## config.mk

```make
export PLATFORM = ihp-sg13g2
export DESIGN_NAME = conv_in_feature_map_line_writer_flat
export DESIGN_NICKNAME = d
export VERILOG_FILES = /design/src/rtl/conv_in_feature_map_line_writer_pkg.sv /design/src/rtl/conv_in_feature_map_line_writer_if.sv /design/src/rtl/conv_in_feature_map_line_writer_slot_tracker.sv /design/src/rtl/conv_in_feature_map_line_writer.sv /design/src/flat_wrapper.sv
export SDC_FILE = /design/constraint.sdc
export NUM_CORES = 1
export LEC_CHECK = 0
export BUFFER_PORTS_ARGS = -buffer_cell sg13g2_buf_2
export CAP_MARGIN = 20
export CORE_ASPECT_RATIO = 0.9
export CORE_MARGIN = 22
export CORE_UTILIZATION = 45
export DETAILED_ROUTE_END_ITERATION = 16
export PLACE_DENSITY = 0.75
export REMOVE_ABC_BUFFERS = 1
export SLEW_MARGIN = 0
export SYNTH_ARGS = -nofsm -noshare
export SYNTH_HDL_FRONTEND = slang
export SYNTH_SLANG_ARGS = --single-unit
```

## constraint.sdc

```tcl
create_clock -name clk -period 1.4 [get_ports clk]
set_clock_uncertainty 0.15 [all_clocks]
set_input_delay 0.21 -clock clk [delete_from_list [all_inputs] [get_ports clk]]
set_output_delay 0.21 -clock clk [all_outputs]
set_load 0.1 [all_outputs]
```

## src/rtl/conv_in_feature_map_line_writer_pkg.sv

```systemverilog
// Shared constants and helpers for the convolution input feature-map line
// buffer: the write-side producer, the buffer and the read-side controller.
package conv_in_feature_map_line_writer_pkg;

  // Number of rotating row slots in the line buffer.
  localparam int unsigned slot_count = 3;
  // Buffer word width in bits.
  localparam int unsigned word_width = 64;

  // Default build values, and the figures derived from them.
  localparam int unsigned default_feature_data_width = 16;
  localparam int unsigned default_max_feature_map_w  = 512;

  typedef logic [1:0] slot_t;

  // Number of bits needed to represent v. Returns at least 1.
  function automatic int unsigned clogb2(input int unsigned v);
    int unsigned r;
    r = 0;
    for (int i = 0; i < 32; i++) begin
      if ((v >> i) != 0) r = i + 1;
    end
    return (r == 0) ? 1 : r;
  endfunction

  // Feature points packed into one buffer word.
  function automatic int unsigned points_per_word(input int unsigned fw);
    return word_width / fw;
  endfunction

  // Row depth in buffer words.
  function automatic int unsigned row_depth(input int unsigned max_w, input int unsigned fw);
    return (max_w * fw) / word_width;
  endfunction

  // Word address width within one row.
  function automatic int unsigned addr_width(input int unsigned max_w, input int unsigned fw);
    return clogb2(row_depth(max_w, fw) - 1);
  endfunction

  localparam int unsigned default_points_per_word =
    points_per_word(default_feature_data_width);
  localparam int unsigned default_row_depth =
    row_depth(default_max_feature_map_w, default_feature_data_width);
  localparam int unsigned default_addr_width =
    addr_width(default_max_feature_map_w, default_feature_data_width);

  // Slot index after s, wrapping 2 -> 0.
  function automatic slot_t next_slot(input slot_t s);
    return (s == 2'd2) ? 2'd0 : s + 2'd1;
  endfunction

  // One-hot write enable for slot s.
  function automatic logic [2:0] slot_onehot(input slot_t s);
    return 3'b001 << s;
  endfunction

endpackage

```

## src/rtl/conv_in_feature_map_line_writer_if.sv

```systemverilog
// AXIS feature-point stream into the line writer.
// Handshake: a beat transfers on a rising clk edge where valid and ready are
// both high. The master holds data/user/last stable while valid is high and
// ready is low; ready may change at any time and never depends on valid.
interface conv_in_feature_map_line_writer_if #(
  parameter int unsigned user_width = 4
);
  logic [63:0]           data;
  logic [user_width-1:0] user;
  logic                  last;
  logic                  valid;
  logic                  ready;

  modport master (output data, output user, output last, output valid, input ready);
  modport slave  (input data, input user, input last, input valid, output ready);
endinterface

```

## src/rtl/conv_in_feature_map_line_writer_slot_tracker.sv

```systemverilog
// Row-slot occupancy tracker: mod-3 write slot, oldest complete slot and
// the count of complete rows held in the line buffer.
module conv_line_slot_tracker
  import conv_in_feature_map_line_writer_pkg::*;
(
  input  logic       clk,
  input  logic       rst_n,
  input  logic       clear,
  input  logic       complete,
  input  logic       row_release,
  output slot_t      wr_slot,
  output slot_t      oldest_slot,
  output logic [1:0] rows_valid
);

  // A release only counts when there is a complete row to release.
  logic release_eff;
  assign release_eff = row_release && (rows_valid != 2'd0);

  // Slot pointers and occupancy; clear wins over complete and release.
  always_ff @(posedge clk or negedge rst_n) begin
    if (!rst_n) begin
      wr_slot     <= 2'd0;
      oldest_slot <= 2'd0;
      rows_valid  <= 2'd0;
    end else if (clear) begin
      wr_slot     <= 2'd0;
      oldest_slot <= 2'd0;
      rows_valid  <= 2'd0;
    end else begin
      if (complete) wr_slot <= next_slot(wr_slot);
      if (release_eff) oldest_slot <= next_slot(oldest_slot);
      // complete is only possible below 3 rows, so the count cannot wrap.
      if (complete && !release_eff) rows_valid <= rows_valid + 2'd1;
      else if (release_eff && !complete) rows_valid <= rows_valid - 2'd1;
    end
  end

endmodule

```

## src/rtl/conv_in_feature_map_line_writer.sv

```systemverilog
// Write-side producer for the 3-row input feature-map line buffer. Each AXIS
// packet is one feature-map row; beats are written through a registered
// write port into the current row slot.
module conv_in_feature_map_line_writer
  import conv_in_feature_map_line_writer_pkg::*;
#(
  parameter int unsigned feature_data_width = 16,
  parameter int unsigned max_feature_map_w  = 512,
  // Kept for parity with the behavioural model; registers update on the edge.
  parameter int unsigned simulation_delay   = 1
) (
  input  logic                                         clk,
  input  logic                                         rst_n,
  conv_in_feature_map_line_writer_if.slave             s_axis,
  input  logic                                         fmap_clr,
  input  logic                                         row_release,
  output logic [2:0]                                   buffer_wen,
  output logic [15:0]                                  buffer_waddr,
  output logic [63:0]                                  buffer_din,
  output logic [points_per_word(feature_data_width)-1:0] buffer_din_last,
  output logic [1:0]                                   rows_valid,
  output logic [1:0]                                   oldest_slot,
  output logic                                         row_done,
  output logic                                         wr_overflow
);

  localparam int unsigned depth = row_depth(max_feature_map_w, feature_data_width);
  localparam int unsigned aw    = addr_width(max_feature_map_w, feature_data_width);
  // The beat counter must reach depth itself to mark the saturated state.
  localparam int unsigned cnt_w = clogb2(depth);
  localparam logic [cnt_w-1:0] depth_c = cnt_w'(depth);

  logic [cnt_w-1:0] beat_cnt;
  slot_t            wr_slot;
  logic             hs;
  logic             complete;
  logic             in_range;

  // Ready is held low in reset, when all slots are full, and during a flush.
  assign s_axis.ready = rst_n && (rows_valid != 2'd3) && !fmap_clr;
  assign hs           = s_axis.valid && s_axis.ready;
  assign complete     = hs && s_axis.last;
  assign in_range     = (beat_cnt < depth_c);

  conv_line_slot_tracker u_slot_tracker (
    .clk         (clk),
    .rst_n       (rst_n),
    .clear       (fmap_clr),
    .complete    (complete),
    .row_release (row_release),
    .wr_slot     (wr_slot),
    .oldest_slot (oldest_slot),
    .rows_valid  (rows_valid)
  );

  // Registered write port, beat counter and overflow flag.
  always_ff @(posedge clk or negedge rst_n) begin
    if (!rst_n) begin
      buffer_wen      <= '0;
      buffer_waddr    <= '0;
      buffer_din      <= '0;
      buffer_din_last <= '0;
      beat_cnt        <= '0;
      row_done        <= 1'b0;
      wr_overflow     <= 1'b0;
    end else begin
      buffer_wen <= '0;
      row_done   <= 1'b0;
      if (fmap_clr) begin
        // Abandon any partial row; ready is low so no beat lands this cycle.
        beat_cnt    <= '0;
        wr_overflow <= 1'b0;
      end else if (hs) begin
        if (in_range) begin
          buffer_wen      <= slot_onehot(wr_slot);
          buffer_waddr    <= 16'(beat_cnt[aw-1:0]);
          buffer_din      <= s_axis.data;
          buffer_din_last <= s_axis.user;
        end else begin
          wr_overflow <= 1'b1;
        end
        if (s_axis.last) beat_cnt <= '0;
        else if (in_range) beat_cnt <= beat_cnt + cnt_w'(1);
        row_done <= s_axis.last;
      end
    end
  end

endmodule

```

## src/flat_wrapper.sv

```systemverilog
// flat-port wrapper written by rule: the top's interface ports become plain ports
module conv_in_feature_map_line_writer_flat import conv_in_feature_map_line_writer_pkg::*;
#(
  parameter int unsigned feature_data_width = 16,
  parameter int unsigned max_feature_map_w  = 512,
                                                                              
  parameter int unsigned simulation_delay   = 1
)
  (clk, rst_n, fmap_clr, row_release, buffer_wen, buffer_waddr, buffer_din, buffer_din_last, rows_valid, oldest_slot, row_done, wr_overflow, s_axis_data, s_axis_user, s_axis_last, s_axis_valid, s_axis_ready);
  conv_in_feature_map_line_writer_if #(.user_width((4))) s_axis_i ();
  input  logic clk;
  input  logic rst_n;
  input  logic fmap_clr;
  input  logic row_release;
  output logic [2:0] buffer_wen;
  output logic [15:0] buffer_waddr;
  output logic [63:0] buffer_din;
  output logic [points_per_word(feature_data_width)-1:0] buffer_din_last;
  output logic [1:0] rows_valid;
  output logic [1:0] oldest_slot;
  output logic row_done;
  output logic wr_overflow;
  input wire logic [$bits(s_axis_i.data)-1:0] s_axis_data;
  input wire logic [$bits(s_axis_i.user)-1:0] s_axis_user;
  input wire logic [$bits(s_axis_i.last)-1:0] s_axis_last;
  input wire logic [$bits(s_axis_i.valid)-1:0] s_axis_valid;
  output wire logic [$bits(s_axis_i.ready)-1:0] s_axis_ready;
  assign s_axis_i.data = s_axis_data;
  assign s_axis_i.user = s_axis_user;
  assign s_axis_i.last = s_axis_last;
  assign s_axis_i.valid = s_axis_valid;
  assign s_axis_ready = s_axis_i.ready;
  conv_in_feature_map_line_writer #(.feature_data_width(feature_data_width), .max_feature_map_w(max_feature_map_w), .simulation_delay(simulation_delay)) u_core (.clk(clk), .rst_n(rst_n), .s_axis(s_axis_i), .fmap_clr(fmap_clr), .row_release(row_release), .buffer_wen(buffer_wen), .buffer_waddr(buffer_waddr), .buffer_din(buffer_din), .buffer_din_last(buffer_din_last), .rows_valid(rows_valid), .oldest_slot(oldest_slot), .row_done(row_done), .wr_overflow(wr_overflow));
endmodule
```

==> results of run 1 <==
==> routing by layer <==
layer	global-route usage (%)	part of all wire, %	vias up
Metal1	-	-	1586
Metal2	20.6	53	1422
Metal3	13.2	46	34
Metal4	0	0.89	2
Metal5	0	0	-
==> power by group through the flow <==
| stage | Sequential [mW] | Clock [mW] | Combinational (mW) |
|---|---|---|---|
| 2_1_floorplan | 5.48 | 0 | 0.320 |
| 3_3_place_gp | 4.22 | 0 | 2.06 |
| 3_5_place_dp | 4.23 | 0 | 2.07 |
| 4_1_cts | 4.19 | 1.54 | 2.20 |
| 5_1_grt | 4.23 | 1.63 | 2.28 |
| 6_report | 4.20 | 1.52 | 2.21 |
==> state kept, by name (all words and copies together) (netlist names), 2 cells and up <==
signal	flops
u_core.u_slot_tracker.wr_slot	2
u_core.u_slot_tracker.oldest_slot	2
u_core.beat_cnt	8
u_core.buffer_wen	3
u_core.buffer_waddr	7
u_core.u_slot_tracker.rows_valid	2
u_core.buffer_din_last	4
u_core.buffer_din	64
==> worst max-delay path by stage <==
stage	startpoint	to	cells past startpoint
floorplan	u_core.u_slot_tracker.rows_valid[1]	u_core.buffer_din[0]	4
global placement	rst_n	u_core.buffer_din[32]	7
detailed placement	rst_n	u_core.buffer_din_last[3]	7
CTS	u_core.u_slot_tracker.rows_valid[0]	s_axis_ready	4
global route	u_core.u_slot_tracker.rows_valid[0]	s_axis_ready	4
finish	fmap_clr	u_core.buffer_din[7]	6
==> cells in the final DEF (no fill, tap or decap), types with 3 or more instances in the layout <==
master	count
nor3_1	5
nor2b_1	9
inv_1	6
buf_4	5
dlygate4sd3_1	70
nand2_1	8
nor2_1	9
dfrbpq_1	94
buf_2	162
buf_1	32
buf_8	16
and2_1	4
a21oi_1	15
nand4_1	3
nand3_1	3
mux2_1	76
o21ai_1	7
tielo	9
==> kinds of logic after synthesis <==
| group | count (synthesis) | synth area share, % |
|---|---|---|
| flops | 94 | 64.8 |
| mux | 76 | 19.4 |
| simple gates | 57 | 7.54 |
| buf+inv | 26 | 4.78 |
| compound gates | 24 | 3.12 |
| xor+xnor | 1 | 0.204 |
| other cells | 1 | 0.102 |
==> per-stage QoR <==
| stage | std cells | TNS (ps) | cell area [um2] | hold WS [ps] | util (%) |
|---|---|---|---|---|---|
| 2_1_floorplan | 265 | -90270 | 6840 | 113 | - |
| 3_3_place_gp | 464 | 0 | 8650 | 126 | 55.9 |
| 3_5_place_dp | 464 | 0 | 8650 | 127 | 55.9 |
| 4_1_cts | 553 | 0 | 10200 | 9.77 | 65.9 |
| 5_1_grt | 553 | 0 | 10200 | 22.4 | 65.9 |
| 6_report | 553 | 0 | 10200 | 30.7 | 65.9 |
==> layout make-up <==
class / instances / area, um2
fill: 669 / 5270
multi-input combinational: 158 / 2160
tie: 9 / 65.3
sequential: 94 / 4600
inverter: 4 / 21.8
clock buffer: 17 / 392
clock inverter: 2 / 10.9
timing repair buffer: 269 / 2950
==> what timing repair did <==
item | 4_1_cts | 5_1_grt
hold endpoints to repair | 71 | 0
setup endpoints to repair | 0 | 24
resized for setup | 0 | 2
hold buffers | 70 | 0
==> critical path, stage by stage <==
cell and delay (ps):
dlygate4sd3_1 360, buf_2 120, or3_2 240, buf_1 120, buf_1 140, mux2_1 170
==> flow_summary.toml, run 1 <==
[routing]
wl_metal4_um = 156
route.layer.metal2.wl_um = 9420
drt_pass1_iterations = 4
drt-total-wl_um = 17600
initialDrtViolationCount = 153
dr_wl_metal3_um = 8050
drc = 0
route.vias.total = 3044
viasPerCell = 5.50
drtAntennaViolNets = 0
wl_per_cell_um = 31.9

[min_path]
whs_endpoint = "u_core.u_slot_tracker.rows_valid[0]"
holdPathStages = 5
min-delay-start = "row_release"
hp-class = "input pin to flop"

[power]
power_mw = 7.93
p_switching_mw = 2.43
ir_drop_v = 0.00567
power_density_nw_per_um2 = 778
switching_share_pct = 30.6
p_seq_share_pct = 53.0
comb_power_share_pct = 27.9
p_clk_share_pct = 19.1
intPower_mw = 5.50
p_leak_nw = 430

[global_route]
grt_overflow = 0
antenna_found_initial = 0
grt_pass1_wl_um = 26000
grt.total_usage_pct = 8.23
grt_max_degree = 17
grt_pass1_vias = 3327

[layout]
area_growth_syn_to_layout_pct = 43.6
finalNetCount = 627
diodes = 0
drive_above_1_share_pct = 34.2

[logic_synthesis]
synth_top_area_share_pct = 64.8
synth_top_area_cell = "dfrbpq_1"
ys_seq_elements = 94
synthTopCellsByCount = "dfrbpq_1, mux2_1, a21oi_1"
syn_inst = 279
yosysUniqueCellTypes = 26
syn_avg_cell_area_um2 = 25.5
yosysSeqAreaShare_pct = 64.8
synthFlopType = "dfrbpq_1"
yosysWarnings = 1
syn_area_um2 = 7100
synthMostInstantiatedCell = "dfrbpq_1"
synthTopCellsByArea = "dfrbpq_1, mux2_1, a21oi_1, buf_16, buf_1"

[clock_network]
cts_buffers = 17
cts.path.max_buffers = 2
clockRootBuffer = "buf_4"
clk_latency_ps = 330
path_clk_slew_ps = 30
postCtsSetupRepairBufs = 0
cts.sinks = 94
cts_tree = "built"
htreeDepth = 4

[worst_setup_path]
timing.reg2reg.worst_path_depth = 6
critPathMaxFanout = 8
r2r_slack_ps = 130
r2r-start = "u_core.u_slot_tracker.rows_valid[0]"
critPathKind = "input pin to flop"
cp.arrival_ps = 1360
r2r_end = "u_core.buffer_din[31]"
cp-start-kind = "input pin"
end_kind = "flop"
critPathRequiredTime_ps = 1460

[sta]
finalHoldViolations = 0
setup_viol = 0
slew-limit-headroom_pct = 89.4
drv_fanout = 1
worst_slew_pin_slew_ps = 265
period_needed_ps = 1310
rsz0062_at_grt = "false"
worst_slack_ps = 91.3
fin_crit_sh_pct = 93.5
slew_violations = 0
max_freq_mhz = 764

[place]
io_buffers = 158
gp_congestion = 0.600
hpwl_um = 12600
dp_slack_ps = 36.3

[die]
rows = 31
start_util_pct = 45.9
core_region_area_um2 = 15500
taps = 0
die-area_um2 = 28800
io_pins = 168
die_h_um = 163
fp.dieW_um = 176

[job]
maxCapViolations = 0

[status]
violations = "max-fanout violations"
outcome = "finished, violations left"
Note: power is estimated with default switching activity, not from simulation.
==> run 2, diff against run 1 <==
--- a/config.mk
+++ b/config.mk
@@ -5,14 +5,14 @@
 export SDC_FILE = /design/constraint.sdc
 export NUM_CORES = 1
 export LEC_CHECK = 0
-export BUFFER_PORTS_ARGS = -buffer_cell sg13g2_buf_2
 export CAP_MARGIN = 20
 export CORE_ASPECT_RATIO = 0.9
 export CORE_MARGIN = 22
 export CORE_UTILIZATION = 45
 export DETAILED_ROUTE_END_ITERATION = 16
-export PLACE_DENSITY = 0.75
+export DONT_BUFFER_PORTS = 1
 export REMOVE_ABC_BUFFERS = 1
+export SETUP_SLACK_MARGIN = 0.1
 export SLEW_MARGIN = 0
 export SYNTH_ARGS = -nofsm -noshare
 export SYNTH_HDL_FRONTEND = slang
==> run 2 against run 1 <==
  * The run ends with negative hold slack, max-fanout violations unresolved
  * Die area unchanged
  * Cell count down 18%
  * Global-route usage down 0.70 points
  * Via count down 12%
  * Final area down 8.2%
  * First-iteration DRC count down 10%
  * Sequential cell count unchanged
  * Clock power about the same
  * Sequential share of layout area up 4.1 points
  * Utilization down 5.4 points
==> flow_summary.toml, run 2 (synthesized netlist as in run 1, its figures left out) <==
[die]
die_h_um = 163
start_util_pct = 45.9
io_pins = 168
fp.dieW_um = 176
taps = 0
rows = 31
core_region_area_um2 = 15500
die-area_um2 = 28800

[layout]
largest_reg_flops = 64
final_util_pct = 60.5
diodes = 0
mostFrequentLayoutCell = "dfrbpq_1"
finalNetCount = 528
area_growth_syn_to_layout_pct = 31.8
stdcell_count = 454
largestRegisters = "u_core.buffer_din (64), u_core.beat_cnt (8), u_core.buffer_waddr (7)"
fin_area_um2 = 9360
top_register = "u_core.buffer_din"
drive_above_1_share_pct = 25.6
layout_common_cells = "dfrbpq_1, buf_2, mux2_1"

[routing]
route.vias.total = 2683
drt-total-wl_um = 16000
wl_per_cell_um = 35.2
wl_metal4_um = 165
initialDrtViolationCount = 137
route.layer.metal2.wl_um = 8430
dr_wl_metal3_um = 7380
viasPerCell = 5.91
drc = 0
drt_pass1_iterations = 4
drtAntennaViolNets = 0

[global_route]
grt_overflow = 0
grt_max_degree = 97
grt.total_usage_pct = 7.53
grt_pass1_vias = 3005
grt_pass1_wl_um = 23500
antenna_found_initial = 0

[clock_network]
cts.path.max_buffers = 2
holdBufCountCts = 71
clockRootBuffer = "buf_4"
htreeDepth = 4
path_clk_slew_ps = 30
cts.sinks = 94
clk_latency_ps = 330
cts_buffers = 17
cts_tree = "built"

[worst_setup_path]
slowest_stage = "dlygate4sd3_1"
critPathKind = "flop to flop"
r2r_slack_ps = 150
timing.reg2reg.worst_path_depth = 5
crit_family = "buffers and inverters"
r2r_end = "u_core.u_slot_tracker.oldest_slot[1]"
critPathMaxFanout = 6
critPathRequiredTime_ps = 1470
crit_chain = "o21ai_1 > nor3_1 > a21oi_1 > nor2_1 > dlygate4sd3_1"
cp-start-kind = "flop"
r2r-start = "u_core.u_slot_tracker.rows_valid[1]"
cpPeakStageDelay_ps = 370
critPathBufInv = 1
cp.arrival_ps = 1320
end_kind = "flop"

[power]
ir_drop_v = 0.00659
comb_power_share_pct = 26.6
p_clk_share_pct = 19.5
switching_share_pct = 30.2
power_density_nw_per_um2 = 833
p_switching_mw = 2.36
p_seq_share_pct = 53.9
intPower_mw = 5.45
p_leak_nw = 471

[sta]
drv_fanout = 1
setup_viol = 0
fin_crit_sh_pct = 89.5
period_needed_ps = 1250
slew_violations = 0
finalHoldViolations = 110
slew-limit-headroom_pct = 82.6
worst_slack_ps = 147
worst_slew_pin_slew_ps = 437
whs_ps = -223
max_freq_mhz = 798
rsz0062_at_grt = "true"

[place]
dpl_cell_area_um2 = 7750
gp_congestion = 0.589
dp.cells = 363
dp_slack_ps = 26.1
hpwl_um = 10900
io_buffers = 0

[min_path]
hp-class = "input pin to flop"
holdPathStages = 1
min-delay-start = "fmap_clr"
whs_endpoint = "u_core.beat_cnt[3]"

[status]
violations = "negative hold slack, max-fanout violations"
outcome = "finished, violations left"

[job]
maxCapViolations = 0
==> run 2: final cells by class <==
type | instances | area [um2]
sequential | 94 | 4610
tie | 9 | 65.3
clock buffer | 17 | 392
timing repair buffer | 170 | 2110
fill | 709 | 6110
inverter | 4 | 21.8
clock inverter | 2 | 10.9
multi-input combinational | 158 | 2150
==> run 2: worst max path at each step <==
stage,cells past startpoint,from,endpoint
final,5,u_core.u_slot_tracker.rows_valid[1],u_core.u_slot_tracker.oldest_slot[1]
after global routing,4,u_core.u_slot_tracker.rows_valid[0],s_axis_ready
after CTS,1,u_core.u_slot_tracker.oldest_slot[0],oldest_slot[0]
after detailed placement,6,rst_n,u_core.buffer_din[35]
after global placement,6,rst_n,u_core.buffer_din[30]
after floorplan,4,u_core.u_slot_tracker.rows_valid[1],u_core.buffer_din[0]
==> run 2: metal layers <==
metal   vias to the layer above  track usage, %  share of wire, %
Metal5                        -               0                 0
Metal4                        0           0.192               1.0
Metal3                       26            12.1                46
Metal2                     1271            18.6                53
Metal1                     1386               -                 -
==> run 2: power groups by stage <==
stage               Sequential [mW]  Combinational [mW]  Clock, mW
finish                         4.21                2.07       1.52
global route                   4.23                2.13       1.65
CTS                            4.20                2.07       1.56
detailed placement             4.22                1.94          0
global placement               4.23                1.92          0
floorplan                      5.48               0.320          0
==> run 2: repair_timing <==
action / 4_1_cts / 5_1_grt
setup endpoints to repair: 40 / 62
setup buffers: 1 / 0
cloned: 0 / 0
resized for setup: 3 / 10
endpoints found under the hold margin: 181 / 110
pin swaps: 1 / 1
==> run 2: through the flow <==
stage	hold slack, ps	TNS, ps	total power [mW]
finish	-223	0	7.80
global placement	125	0	6.15
floorplan	113	-90270	5.80
detailed placement	125	0	6.16
global route	-244	0	8.01
CTS	-232	0	7.83
==> run 3, diff against run 2 <==
--- a/config.mk
+++ b/config.mk
@@ -5,12 +5,14 @@
 export SDC_FILE = /design/constraint.sdc
 export NUM_CORES = 1
 export LEC_CHECK = 0
-export CAP_MARGIN = 20
+export ABC_AREA = 1
+export CAP_MARGIN = 25
 export CORE_ASPECT_RATIO = 0.9
 export CORE_MARGIN = 22
-export CORE_UTILIZATION = 45
+export CORE_UTILIZATION = 55
 export DETAILED_ROUTE_END_ITERATION = 16
 export DONT_BUFFER_PORTS = 1
+export PLACE_DENSITY = 0.75
 export REMOVE_ABC_BUFFERS = 1
 export SETUP_SLACK_MARGIN = 0.1
 export SLEW_MARGIN = 0
==> run 3 against run 2 <==
  * The flow still finishes with violations (negative hold slack, max-fanout violations)
  * Non-clock buffer count increased by 9
  * Clock power barely moved
  * Total power is 25% higher
  * Worst setup slack got worse by 21 ps
==> flow_summary.toml, run 3 <==
[die]
taps = 0
rows = 28
io_pins = 168
fp.dieW_um = 163
die-area_um2 = 24600
die_h_um = 151
start_util_pct = 55.8
core_region_area_um2 = 12500

[logic_synthesis]
synth_top_area_share_pct = 65.8
yosysWarnings = 1
synthTopCellsByCount = "dfrbpq_1, mux2_1, nand2_1"
synthMostInstantiatedCell = "dfrbpq_1"
syn_avg_cell_area_um2 = 24.1
synth_top_area_cell = "dfrbpq_1"
yosysSeqAreaShare_pct = 65.8
syn_area_um2 = 7000
ys_seq_elements = 94
yosysUniqueCellTypes = 20
syn_inst = 291
synthTopCellsByArea = "dfrbpq_1, mux2_1, nand2_1, buf_8, nor2_1"
synthFlopType = "dfrbpq_1"

[routing]
dr_wl_metal3_um = 7240
drt-total-wl_um = 16300
drc = 0
route.vias.total = 2811
topRoutingLayerUsed = "Metal4"
route.layer.metal2.wl_um = 8710
viasPerCell = 5.89
drtAntennaViolNets = 0
initialDrtViolationCount = 139
drt_pass1_iterations = 4
wl_per_cell_um = 34.2
wl_metal4_um = 347

[sta]
fin_crit_sh_pct = 91.1
slew_violations = 0
setup_tns_ps = 0
max_freq_mhz = 784
rsz0062_at_grt = "true"
slew-limit-headroom_pct = 82.5
setup_viol = 0
period_needed_ps = 1270
whs_ps = -170
worst_slew_pin_slew_ps = 440
drv_fanout = 1
finalHoldViolations = 101

[clock_network]
cts.sinks = 94
path_clk_slew_ps = 30
htreeDepth = 4
cts_tree = "built"
cts.path.max_buffers = 2
clk_latency_ps = 330
holdBufCountCts = 74
clockRootBuffer = "buf_4"
cts_buffers = 17

[global_route]
grt.total_usage_pct = 9.04
grt_overflow = 0
grt_pass1_wl_um = 23900
grt_pass1_vias = 3038
grt_max_degree = 96
antenna_found_initial = 0

[worst_setup_path]
crit_chain = "nand2_2 > nand3_1 > nor2_2 > buf_8 > buf_4 > buf_2 > mux2_1"
timing.reg2reg.worst_path_depth = 7
critPathKind = "flop to flop"
end_kind = "flop"
cp-start-kind = "flop"
critPathMaxFanout = 8
r2r_slack_ps = 130
r2r-start = "u_core.u_slot_tracker.rows_valid[0]"
critPathRequiredTime_ps = 1460
cp.arrival_ps = 1340
slowest_stage = "dfrbpq_1"
cpPeakStageDelay_ps = 200
r2r_end = "u_core.buffer_din[41]"

[layout]
largest_reg_flops = 64
largestRegisters = "u_core.buffer_din (64), u_core.beat_cnt (8), u_core.buffer_waddr (7)"
top_register = "u_core.buffer_din"
area_growth_syn_to_layout_pct = 35.4
drive_above_1_share_pct = 24.5
diodes = 0
finalNetCount = 551
mostFrequentLayoutCell = "dfrbpq_1"
layout_common_cells = "dfrbpq_1, buf_2, dlygate4sd3_1"
final_util_pct = 75.5

[min_path]
hp-class = "input pin to async pin"

[job]
maxCapViolations = 0

[power]
p_leak_nw = 288
ir_drop_v = 0.0172
power_density_nw_per_um2 = 1030

[status]
violations = "negative hold slack, max-fanout violations"
outcome = "finished, violations left"

[place]
hpwl_um = 10900
io_buffers = 0
gp_congestion = 0.585
-- run 3: area by class of cell --
class / count / area [um2]
clock buffers: 17 / 392
clock inverters: 2 / 10.9
fillers: 450 / 3070
inverters: 16 / 87.1
multi-input cells: 160 / 2040
flip-flops and latches: 94 / 4600
tie cells: 9 / 65.3
repair buffers: 179 / 2280
-- run 3: what timing repair did --
item | CTS | global route
setup endpoints to repair | 42 | 62
pin swaps | 1 | 2
gates resized for setup | 3 | 8
setup buffers | 1 | 1
hold endpoints to repair | 174 | 100
-- run 3: worst max path at each step --
stage	startpoint	end	slack, ps	cells past startpoint
2_1_floorplan	u_core.u_slot_tracker.rows_valid[1]	u_core.beat_cnt[4]	-1330	5
3_3_place_gp	rst_n	u_core.beat_cnt[3]	3	9
3_5_place_dp	rst_n	u_core.beat_cnt[2]	-60	9
4_1_cts	u_core.u_slot_tracker.rows_valid[0]	rows_valid[0]	100	1
5_1_grt	u_core.u_slot_tracker.rows_valid[0]	u_core.buffer_din[41]	60	7
6_report	u_core.u_slot_tracker.rows_valid[0]	u_core.buffer_din[41]	130	7
-- run 3: where the power goes --
part | internal (mW) | switching [mW] | total [mW]
Combinational | 0.833 | 2.71 | 3.55
Sequential | 4.47 | 0.253 | 4.72
Clock | 0.866 | 0.627 | 1.49
Total | 6.17 | 3.59 | 9.76
-- run 3: routing by layer --
layer / up-vias / GRT usage [%]
Metal2: 1326 / 23.2
Metal1: 1421 / -
Metal4: 0 / 0.249
Metal5: - / 0
Metal3: 64 / 13.9
-- run 3: critical path, delay by kind of cell, from the launching register on --
family | cells | cell delay (ps)
muxes | 1 | 190
DFF | 1 | 200
buffers and inverters | 3 | 350
and+or+nand+nor | 3 | 260
-- run 3: cells by family after synthesis --
kind of cell,synth area share (%)
flops,65.8
simple gates,7.85
buf+inv,5.13
compound gates,2.98
other cells,0.104
mux,18.1
-- run 3: metrics by stage --
stage / hold slack (ps) / total power, mW / setup WS, ps / cell area (um2) / std cells
5_1_grt: -177 / 10.0 / 63.6 / 9480 / 477
3_3_place_gp: 108 / 8.04 / 2.90 / 7780 / 382
6_report: -170 / 9.76 / 125 / 9480 / 477
4_1_cts: -155 / 9.74 / 103 / 9430 / 476
3_5_place_dp: 115 / 8.09 / -61.8 / 7780 / 382
2_1_floorplan: 100 / 7.41 / -1330 / 6790 / 279
